===== src/rtl/wb_arbiter.sv =====
// wb_arbiter: fixed-priority write-back arbiter (ALU > LD > MUL > DIV) with a registered write port.
// Starvation aging is built only when WB_ARB_STARVE_EN is defined.
module wb_arbiter #(
    parameter int unsigned STARVE_LIMIT = 4
) (
    input  logic         clk,
    input  logic         rst_n,
    input  logic [3:0]   req_valid,
    input  logic [15:0]  req_rd,
    input  logic [127:0] req_data,
    input  logic         wb_stall,
    output logic [3:0]   req_ready,
    output logic         wr_ena,
    output logic [3:0]   wr_rd,
    output logic [31:0]  wr_data,
    output logic [3:0]   wr_src,
    output logic [3:0]   starve_flag
);
    logic [3:0]  starve, starved_v, grant;
    logic [3:0]  sel_rd;
    logic [31:0] sel_data;
    logic        wr_ena_q;
    logic [3:0]  wr_rd_q, wr_src_q;
    logic [31:0] wr_data_q;

    function automatic logic [3:0] pick(input logic [3:0] v);
        return v[3] ? 4'b1000 : v[2] ? 4'b0100 : v[1] ? 4'b0010 : v[0] ? 4'b0001 : 4'b0000;
    endfunction

    if (STARVE_LIMIT < 1 || STARVE_LIMIT > 15) begin : g_bad_limit
        $error("wb_arbiter: STARVE_LIMIT must be 1..15");
    end

`ifdef WB_ARB_STARVE_EN
    localparam logic [3:0] LIM = 4'(STARVE_LIMIT);
    for (genvar i = 0; i < 4; i++) begin : g_age
        logic [3:0] age_q, age_d;
        assign starve[i] = age_q == LIM;
        // Stalled cycles count as denials, so aging continues under wb_stall.
        assign age_d = (!req_valid[i] || grant[i]) ? 4'd0 : starve[i] ? age_q : age_q + 4'd1;
        always_ff @(posedge clk or negedge rst_n) begin
            if (!rst_n) age_q <= 4'd0;
            else        age_q <= age_d;
        end
    end
`else
    assign starve = 4'b0000;
`endif

    assign starved_v = starve & req_valid;
    assign grant     = (wb_stall || !rst_n) ? 4'b0000 : (|starved_v) ? pick(starved_v) : pick(req_valid);

    always_comb begin
        sel_rd   = '0;
        sel_data = '0;
        for (int k = 0; k < 4; k++) begin
            sel_rd   = sel_rd | ({4{grant[k]}} & req_rd[k*4 +: 4]);
            sel_data = sel_data | ({32{grant[k]}} & req_data[k*32 +: 32]);
        end
    end

    always_ff @(posedge clk or negedge rst_n) begin
        if (!rst_n) begin
            wr_ena_q  <= 1'b0;
            wr_rd_q   <= '0;
            wr_data_q <= '0;
            wr_src_q  <= '0;
        end else begin
            wr_ena_q <= |grant;
            wr_src_q <= grant;
            if (|grant) begin
                wr_rd_q   <= sel_rd;
                wr_data_q <= sel_data;
            end
        end
    end

    assign req_ready   = grant;
    assign wr_ena      = wr_ena_q;
    assign wr_rd       = wr_rd_q;
    assign wr_data     = wr_data_q;
    assign wr_src      = wr_src_q;
    assign starve_flag = starve;
endmodule


===== config.mk =====
export PLATFORM = ihp-sg13g2
export DESIGN_NAME = wb_arbiter
export DESIGN_NICKNAME = d
export VERILOG_FILES = /design/src/rtl/wb_arbiter.sv
export SDC_FILE = /design/constraint.sdc
export NUM_CORES = 1
export LEC_CHECK = 0
export ABC_AREA = 1
export BUFFER_PORTS_ARGS = -buffer_cell sg13g2_buf_2
export CAP_MARGIN = 20
export CORE_UTILIZATION = 25
export CTS_CLUSTER_DIAMETER = 150
export CTS_CLUSTER_SIZE = 8
export DETAILED_ROUTE_END_ITERATION = 10
export GPL_ROUTABILITY_DRIVEN = 0
export PLACE_DENSITY = 0.53
export RECOVER_POWER = 100
export SYNTH_ARGS = -nofsm -noshare
export SYNTH_HDL_FRONTEND = slang
export SYNTH_SLANG_ARGS = --single-unit

===== constraint.sdc =====
create_clock -name clk -period 1.3 [get_ports clk]
set_input_delay 0.13 -clock clk [delete_from_list [all_inputs] [get_ports clk]]
set_output_delay 0.13 -clock clk [all_outputs]
set_load 0.02 [all_outputs]

; ---- Word level (Yosys, flattened, before mapping)
; Cells that the tools add are included.
[classes]
muxes = 5
bitwise_logic = 14
reduce_logical = 3
[ops]
columns = operator, count
row1 = $and 32x32->32, 4
row2 = $or 32x32->32, 3
row3 = $and 4x4->4, 4
row4 = $or 4x4->4, 3
row5 = $mux 4, 2
row6 = $reduce_or 4->1, 1
row7 = $mux 3, 1
row8 = $mux 2, 1
row9 = $logic_not 1->1, 1
row10 = $logic_or 1x1->1, 1
row11 = $mux 1, 1
[totals]
regBits = 41
inputBits = 151
output_inout_bits = 49
word_cells = 26

; ---- Logic depth before layout (Yosys ltp)
; Gate-level depths: netlist of the first run.
[logic_depth]
word_depth = 9
depth_mapped = 8
depth_no_buf = 6

; ---- Least setup slack after synthesis of the first run
; No wires, ideal clock.
[synth_timing]
path_type = input-to-reg
from = input port req_valid[3]
to = register wr_src_q[0] (netlist: wr_src[0])
setup_time_ns = 0.141
t_arrival_ns = 0.631
required_time_ns = 1.159
path_slack_ns = 0.528
stages = 5
path_buffers = 2
path_cell_list = nor2_2 -> nor2b_2 -> buf_8 -> buf_4 -> and2_1
[synth_via]
elab_chain_cells = 2
[synth_rtl]
columns = element, line
row1 = from (decl), 8  ; input logic [3:0] req_valid,
row2 = $mux 4, 27  ; return v[3] ? 4'b1000 : v[2] ? 4'b0100 : v[1] ? 4'b0010 : v[0] ? 4'b0001 : 4'b0000;
row3 = $mux 4, 51  ; assign grant = (wb_stall || !rst_n) ? 4'b0000 : (|starved_v) ? pick(starved_v) : pick(req_valid);
row4 = net req_ready[0], 12  ; output logic [3:0] req_ready,
row5 = to (signal assigned), 70  ; wr_src_q <= grant;
row6 = to (decl), 23  ; logic [3:0] wr_rd_q, wr_src_q;
; The timed path passes the listed nets, and every way through them passes these cells.
; A chain may end at the register's enable or synchronous reset.

; ---- Worst setup path in the final report of the first run
[layout_timing]
from = input port rst_n
to = output port req_ready[2]
[layout_via]
elab_chain_cells = 3
[layout_rtl]
columns = element, line
row1 = from (decl), 7  ; input logic rst_n,
row2 = $logic_not 1->1 (no source line), n/a
row3 = $logic_or 1x1->1, 51
row4 = $mux 4, 51
row5 = to (decl), 12
; No other way between the ends.

==> results of run 1 <==
==> flip-flops by register name, indices dropped and copies added, names as in the netlist <==
name / count
wr_data: 32
wr_ena: 1
wr_rd: 4
wr_src: 4
==> worst max-delay path by stage <==
stage	endpoint	start	slack [ps]
after floorplan	wr_src[0]	req_valid[3]	530
after global placement	wr_data[3]	rst_n	250
after detailed placement	wr_data[0]	rst_n	210
after CTS	req_ready[1]	rst_n	250
after global routing	req_ready[2]	rst_n	90
final	req_ready[2]	rst_n	210
==> power by group through the flow <==
stage / clock network, mW / registers [mW] / logic, mW
after global placement: 0 / 2.01 / 0.748
after detailed placement: 0 / 2.01 / 0.747
final: 0.887 / 1.99 / 0.697
after CTS: 0.906 / 2.00 / 0.752
after global routing: 0.961 / 2.01 / 0.770
after floorplan: 0 / 2.11 / 0.247
==> worst reg2reg max path, stage delays in order, from the launching register on <==
cell and delay [ps]:
dfrbpq_1 180, nand2_1 40, nand3_1 90
==> kinds of logic after synthesis <==
family | share of synthesized area [%]
other | 0.1435
AOI/OAI and AO/OA | 0.2511
buffers and inverters | 9.397
and+or+nand+nor | 50.50
DFF | 39.71
==> cell type report <==
cell class	instances	area (um^2)	area share [%]
Inverter	5	27.22	0.3855
Sequential cell	41	2009	28.45
Tie cell	4	29.03	0.4112
Clock buffer	9	212.3	3.007
Timing Repair Buffer	255	2185	30.94
Multi-Input combinational cell	300	2560	36.26
Clock inverter	7	38.10	0.5397
==> layer usage <==
metal | global-route usage (%) | vias to the layer above | part of all wire [%] | routed length [um]
Metal2 | 16.78 | 1450 | 51 | 8497
Metal1 | - | 1768 | - | -
Metal4 | 0 | 2 | 1.1 | 189
Metal5 | 0 | - | 0.030 | 5
Metal3 | 12.13 | 36 | 48 | 7965
==> stage by stage <==
stage	power, mW	cells	setup WS [ps]
floorplan	2.355	386	528.0
global placement	2.756	605	253.6
detailed placement	2.761	605	214.6
CTS	3.657	621	255.0
global route	3.739	621	85.81
finish	3.578	621	210.0
==> placed cells by master, fill, tap and decap left out <==
cell type,count
nor2_2,2
inv_1,12
dfrbpq_1,41
nand2_1,73
nor2_1,38
buf_8,12
buf_2,157
nand3_1,145
nor2b_2,9
a21o_1,1
and2_1,2
buf_1,95
tielo,4
nor2b_1,30
==> impl_metrics.ini, run 1 <==
[drt]
postRouteAntennaNets = 0
vias = 3256
via_per_inst = 5.243
dr.first_iter.drc_count = 130
drc = 0
routed_wl_um = 16660
firstDrtPassIters = 4
wl_per_cell_um = 26.82

[setup_path]
crit_slowest_cell = buf_1
cp.required_ps = 1170
cp-start-kind = input port
rr_startpoint = wr_data[15]
cp_common_cell = buf_1
worst_ep_arrival_time_ps = 960
crit_family = buffers and inverters
regToRegSetupSlack_ps = 870
crit_chain = buf_1 -> inv_1 -> nor2_2 -> buf_1 -> buf_1 -> and2_1 -> buf_2
cp_max_fo = 8
timing.critical_path.buf_inv = 5
worst_path_largest_cell_delay_ps = 200
worstSetupEndpointType = output pin
rr_endpoint = wr_data[15]
crit_type = input port to output pin
cp.depth = 7
reg2reg_depth = 2

[floorplan]
rows = 37
io_pins = 200
chipWidth_um = 177.2
die_area_mm2 = 0.03142
die_y_um = 177.2
taps = 0
core-area_mm2 = 0.01980
start_util_pct = 25.54

[sta]
fmax_mhz = 917.5
finalMaxSlewViolations = 0
drv_fanout = 0
rsz0062_at_grt = false
relSlewSlack_pct = 86.11
hold_viol = 0
setup_tns_ps = 0
skew_ps = 0
period_minus_slack_ps = 1090
fin_crit_sh_pct = 83.84
timing.hold.ws_ps = 150.2
setup_viol_count_final = 0
worstMarginPinSlew_ps = 348.4

[finish]
n_fill_cell = 1372
drive_gt1_share_pct = 28.99
nets = 767
area_growth_pct = 39.56
final_area_mm2 = 0.007060
fin_util_pct = 35.65
diodes = 0

[grt]
antenna_found_initial = 0
grt_max_degree = 9
grt_first_pass_wirelength_um = 24730
grt_pass1_vias = 3572
grtUsageTotal_pct = 7.117
overflow = 0

[yosys]
synth.area.top_cells = dfrbpq_1 40%, nand3_1 26%, nand2_1 10%, nor2_1 5.5%, nor2b_1 5.2%
syn_area_per_cell_um2 = 13.21
yosysMostFrequentCell = nand3_1
yosys.area.top_type = dfrbpq_1
netlist_area_mm2 = 0.005059
synth_common_cells = 145 x nand3_1, 72 x nand2_1, 41 x dfrbpq_1
synth_cell_types = 16
yosysTopAreaCellShare_pct = 39.71
synth.ff_latch_count = 41
seq_area_frac_synth_pct = 39.71
ys.flop_type = dfrbpq_1
ys.warnings.count = 1
syn_inst = 383

[worst_hold_path]
hold_depth = 3
min-delay-start = req_data[19]
min_path_type = input port to flip-flop
hold_path_end = wr_data[19]

[clock_network]
cts_tree = built
postCtsSetupBuffers = 0
root_buffer = buf_8
cts_hold_buffers = 0
htree_levels = 3
clock_latency_ps = 170
clock_path_buffers = 2
cts.repair.resized = 0
cts.sinks = 41
clkTransAtPathRegs_ps = 30
numCtsBuffers = 9

[power]
clockPowerShare_pct = 24.8
seqPwrFrac_pct = 55.7
p_int_mw = 2.774
switchingPower_uw = 803.1
switching_share_pct = 22.45
powerDensity_mw_per_mm2 = 506.8
max-vdd-ir-drop_uv = 6904
leakage_nw = 825.0
share_comb_of_total_power_pct = 19.5

[flow_run]
max_cap_violations = 0

[placement]
port_buffers = 195
hpwlAfterDp_um = 14360
placed_cell_area_mm2 = 0.006929

[outcome]
status = complete, no violations
Power figures use the tool's default switching activity.
==> run 2: changes to the inputs <==
- ABC_AREA: 1 -> 0
- PLACE_DENSITY: 0.53 -> 0.56
- clock period: 1.3 -> 0.9 ns (I/O delays scaled with it)
==> run 2 against run 1 <==
Net effect: setup slack lost 170 ps; first-iteration DRC count rose by 14%; cell area decreased by 0.10%; sequential cell count unchanged; utilization increased by 3.6 points; clock skew unchanged; critical path type unchanged.
==> impl_metrics.ini, run 2 <==
[outcome]
status = complete, no violations

[yosys]
yosysTopAreaCellShare_pct = 43.35
netlist_area_mm2 = 0.004636
yosysMostFrequentCell = a22oi_1
syn_area_per_cell_um2 = 14.91
synth_cell_types = 19
synth.ff_latch_count = 41
seq_area_frac_synth_pct = 43.35
syn_inst = 311
ys.flop_type = dfrbpq_1
ys.warnings.count = 1
yosys.area.top_type = dfrbpq_1
synth.area.top_cells = dfrbpq_1 43%, a22oi_1 17%, a21oi_1 7.0%, nand3_1 7.0%, buf_8 6.6%
synth_common_cells = 72 x a22oi_1, 41 x dfrbpq_1, 37 x inv_1, 37 x nand2_1

[finish]
layout_commonest_cell = buf_2
nets = 719
area_growth_pct = 52.13
diodes = 0
fin_cells = 573
largest_reg_flops = 32
drive_gt1_share_pct = 43.11
final_area_mm2 = 0.007053
mostFrequentLayoutCells = 209 x buf_2, 72 x a22oi_1, 44 x inv_1

[grt]
grt_first_pass_wirelength_um = 24240
grt_use_metal3_pct = 12.26
gr-usage-metal2_pct = 18.88
grt_max_degree = 9
overflow = 0
grt_pass1_vias = 3291
grt_busiest_layer = Metal2
gr-usage-metal4_pct = 0
antenna_found_initial = 0
grtUsageTotal_pct = 7.618

[placement]
port_buffers = 195
dpl.cell_count = 554
placed_cell_area_mm2 = 0.006831
hpwlAfterDp_um = 14050

[sta]
fin_crit_sh_pct = 95.73
hold_viol = 0
fmax_mhz = 1161
drv_fanout = 0
finalMaxSlewViolations = 0
period_minus_slack_ps = 861.6
worstMarginPinSlew_ps = 240.7
relSlewSlack_pct = 90.40
setup_viol_count_final = 0
skew_ps = 0

[setup_path]
cp-start-kind = input port
crit_type = input port to output pin
worst_ep_arrival_time_ps = 770
worstSetupEndpointType = output pin
cp.required_ps = 810
cp_max_fo = 8

[clock_network]
root_buffer = buf_4
cts_hold_buffers = 0
cts_tree = built
cts.sinks = 41
numCtsBuffers = 9
clock_path_buffers = 2
clkTransAtPathRegs_ps = 50
htree_levels = 3
clock_latency_ps = 230

[worst_hold_path]
min_path_type = input port to flip-flop

[floorplan]
taps = 0
start_util_pct = 25.80
die_area_mm2 = 0.02930
rows = 35
die_y_um = 171.2
core-area_mm2 = 0.01797
io_pins = 200
chipWidth_um = 171.2

[drt]
dr.first_iter.drc_count = 148
vias = 3124
firstDrtPassIters = 4
drc = 0
wl_per_cell_um = 29.20
postRouteAntennaNets = 0
via_per_inst = 5.452
routed_wl_um = 16730

[power]
leakage_nw = 717.6
totalPowerFinal_mw = 4.673
share_comb_of_total_power_pct = 22.0
seqPwrFrac_pct = 59.6
p_int_mw = 3.606
switching_share_pct = 22.83
switchingPower_mw = 1.067
clockPowerShare_pct = 18.3
powerDensity_mw_per_mm2 = 662.6
max-vdd-ir-drop_uv = 11250

[flow_run]
max_cap_violations = 0
==> run 2: worst max-delay path, cell delays in order <==
cell and delay [ps]:
buf_2 60, nor2b_2 150, buf_2 120, buf_8 90
buf_16 70, and2_2 110, buf_8 80
==> run 2: what timing repair did <==
| item | 4_1_cts | 5_1_grt |
|---|---|---|
| setup buffers | 1 | 2 |
| setup endpoints to repair | 1 | 4 |
| pin swaps | 1 | 2 |
| resized for setup | 1 | 5 |
==> run 2: worst paths after layout <==
path	start	endpoint	slack [ps]	cells after the start
max	rst_n	req_ready[3]	40	7
min	req_data[29]	wr_data[29]	50	3
max reg2reg	wr_data[4]	wr_data[4]	470	2
min reg2reg	wr_rd[2]	wr_rd[2]	300	2
max in group asynchronous	rst_n	wr_rd[2]	230	4
min in group asynchronous	rst_n	wr_data[23]	100	2
==> run 2: final cells by class <==
type | count | area [um^2]
Clock inverter | 7 | 38.10
Tie cell | 4 | 29.03
Clock buffer | 9 | 130.6
Multi-Input combinational cell | 200 | 1900
Sequential cell | 41 | 2009
Timing Repair Buffer | 275 | 2745
Fill cell | 1215 | 10920
Inverter | 37 | 201.4
==> run 2: metal layers <==
metal	wire, um	vias up	part of all wire (%)
Metal4	341	0	2.0
Metal1	-	1647	-
Metal2	8893	1412	53
Metal3	7494	65	45
Metal5	0	-	0
==> run 2: logic make-up after synthesis <==
logic type / count (synthesis) / synth area share (%)
buf+inv: 69 / 15.63
other cells: 1 / 0.1566
compound gates: 108 / 23.91
flops: 41 / 43.35
simple gates: 92 / 16.96
==> run 2: stage by stage <==
step / TNS (ps) / utilization (%) / setup WS (ps) / hold WS, ps
after detailed placement: -3861 / 38.01 / -131.2 / 288.2
after global routing: -7.529 / 39.24 / -4.691 / 22.57
after CTS: 0 / 39.05 / 6.297 / 34.12
final: 0 / 39.24 / 38.40 / 51.86
after floorplan: 0 / - / 79.23 / 187.0
after global placement: -2358 / 38.01 / -77.12 / 284.3
==> run 2: power by group through the flow <==
| stage | clock network (mW) | registers [mW] | logic (mW) |
|---|---|---|---|
| after detailed placement | 0 | 2.81 | 1.03 |
| after CTS | 0.886 | 2.79 | 1.03 |
| after global placement | 0 | 2.81 | 1.02 |
| final | 0.856 | 2.79 | 1.03 |
| after global routing | 0.970 | 2.81 | 1.12 |
| after floorplan | 0 | 2.95 | 0.312 |
==> run 3: changes to the inputs <==
- CTS_CLUSTER_SIZE: 8 -> 5
- PLACE_DENSITY: 0.56 -> 0.54
- clock period: 0.9 -> 0.8 ns (I/O delays scaled with it)
==> run 3 against run 2 <==
Net effect: sequential cell count unchanged; global-route usage shrank 0.26 points; clock skew is the same; count of clock-buffer cells in the layout did not move; largest power group unchanged; sequential share of layout area down 0.33 points; final cell count grew 0.70%; register-to-register slack worse by 110 ps; wire length down 1.6%; utilization grew 0.45 points; sequential power increased by 12%; power up 11%.
==> impl_metrics.ini, run 3 (synthesis results as in run 2) <==
[floorplan]
core-area_mm2 = 0.01797
taps = 0
rows = 35
die_y_um = 171.2
chipWidth_um = 171.2
die_area_mm2 = 0.02930
start_util_pct = 25.80
io_pins = 200

[sta]
skew_ps = 0
fin_ws_ps = 29.80
relSlewSlack_pct = 89.95
fin_crit_sh_pct = 96.27
fmax_mhz = 1298
setup_viol_count_final = 0
rsz0062_at_grt = false
hold_viol = 0
finalMaxSlewViolations = 0
worstMarginPinSlew_ps = 252.1
timing.hold.ws_ps = 42.60
drv_fanout = 0
period_minus_slack_ps = 770.2

[setup_path]
worst_path_largest_cell_delay_ps = 170
cp-start-kind = input port
regToRegSetupSlack_ps = 360
worst_ep_arrival_time_ps = 880
cp.required_ps = 910
rr_startpoint = wr_data[2]
crit_slowest_cell = and3_2
startpoint = rst_n
crit_path_end = wr_data[17]
crit_type = input port to flip-flop
crit_chain = buf_8 -> nor2b_2 -> and3_2 -> buf_2 -> buf_8 -> buf_1 -> a22oi_1 -> a22oi_1
rr_endpoint = wr_data[2]
reg2reg_depth = 2
worstSetupEndpointType = flip-flop
cp_max_fo = 8

[finish]
final_area_mm2 = 0.007134
largest_reg_flops = 32
layout_commonest_cell = buf_2
nets = 723
area_growth_pct = 53.89
drive_gt1_share_pct = 37.61
diodes = 0
mostFrequentLayoutCells = 165 x buf_2, 80 x buf_1, 72 x a22oi_1

[drt]
routed_wl_um = 16460
dr_wl_metal4_um = 136
via_per_inst = 5.243
postRouteAntennaNets = 0
vias = 3025
drc = 0
wl_per_cell_um = 28.53
dr.first_iter.drc_count = 90
firstDrtPassIters = 4
wl_metal2_um = 8286
wl_metal3_um = 8028

[clock_network]
clock_latency_ps = 230
numCtsBuffers = 9
root_buffer = buf_4
clock_path_buffers = 2
cts_tree = built
cts_hold_buffers = 0
htree_levels = 3
cts.sinks = 41
clkTransAtPathRegs_ps = 50

[grt]
grt_first_pass_wirelength_um = 23390
antenna_found_initial = 0
grt_pass1_vias = 3316
grtUsageTotal_pct = 7.362
overflow = 0
grt_max_degree = 9

[power]
powerDensity_mw_per_mm2 = 727.1
max-vdd-ir-drop_uv = 9759
leakage_nw = 711.2

[outcome]
status = complete, no violations

[placement]
hpwlAfterDp_um = 13900
dpl_worst_slack_ps = -233.7
placed_cell_area_mm2 = 0.006704
port_buffers = 195

[worst_hold_path]
hold_depth = 3
min_path_type = input port to flip-flop

[flow_run]
max_cap_violations = 0
-- run 3: worst max-delay path, delay by kind of cell --
| kind | cells | cell delay (ps) |
|---|---|---|
| and+or+nand+nor | 2 | 310 |
| AOI/OAI and AO/OA | 2 | 160 |
| buffers and inverters | 4 | 310 |
-- run 3: how the worst min path moves through the flow --
| stage | start | to | slack, ps |
|---|---|---|---|
| 2_1_floorplan | rst_n | wr_data[0] | 180 |
| 3_3_place_gp | req_data[10] | wr_data[10] | 280 |
| 3_5_place_dp | req_data[31] | wr_data[31] | 290 |
| 4_1_cts | req_data[31] | wr_data[31] | 30 |
| 5_1_grt | req_data[15] | wr_data[15] | 10 |
| 6_report | req_data[31] | wr_data[31] | 40 |
-- run 3: where the power goes --
group	switching, mW	internal (mW)	total [mW]
Clock	0.511	0.440	0.952
Sequential	0.0843	3.05	3.13
Combinational	0.588	0.515	1.10
Total	1.18	4.00	5.19
-- run 3: area by class of cell --
| class | count | area (um^2) |
|---|---|---|
| sequential | 41 | 2009 |
| timing repair buffer | 279 | 2814 |
| multi-input combinational | 200 | 1912 |
| inverter | 37 | 201.4 |
| clock buffer | 9 | 130.6 |
| tie | 4 | 29.03 |
| fill | 1238 | 10840 |
| clock inverter | 7 | 38.10 |
-- run 3: timing repair --
item                       CTS  global route
setup buffers                8             7
pin swaps                    3             3
gates resized for setup     15            20
setup endpoints to repair    4            32
-- run 3: metrics by stage --
stage / setup TNS, ps / cells / power (mW) / utilization, %
2_1_floorplan: 0 / 314 / 3.664 / -
3_3_place_gp: -7064 / 547 / 4.286 / 37.30
3_5_place_dp: -9093 / 547 / 4.298 / 37.30
4_1_cts: -6.563 / 571 / 5.281 / 39.09
5_1_grt: 0 / 577 / 5.452 / 39.70
6_report: 0 / 577 / 5.187 / 39.70
-- run 3: layer usage --
layer   track usage, %  share of wire (%)  up-vias
Metal5               0              0.049        -
Metal2           16.80                 50     1326
Metal3           12.96                 49       37
Metal1               -                  -     1658
Metal4         0.01553               0.83        4
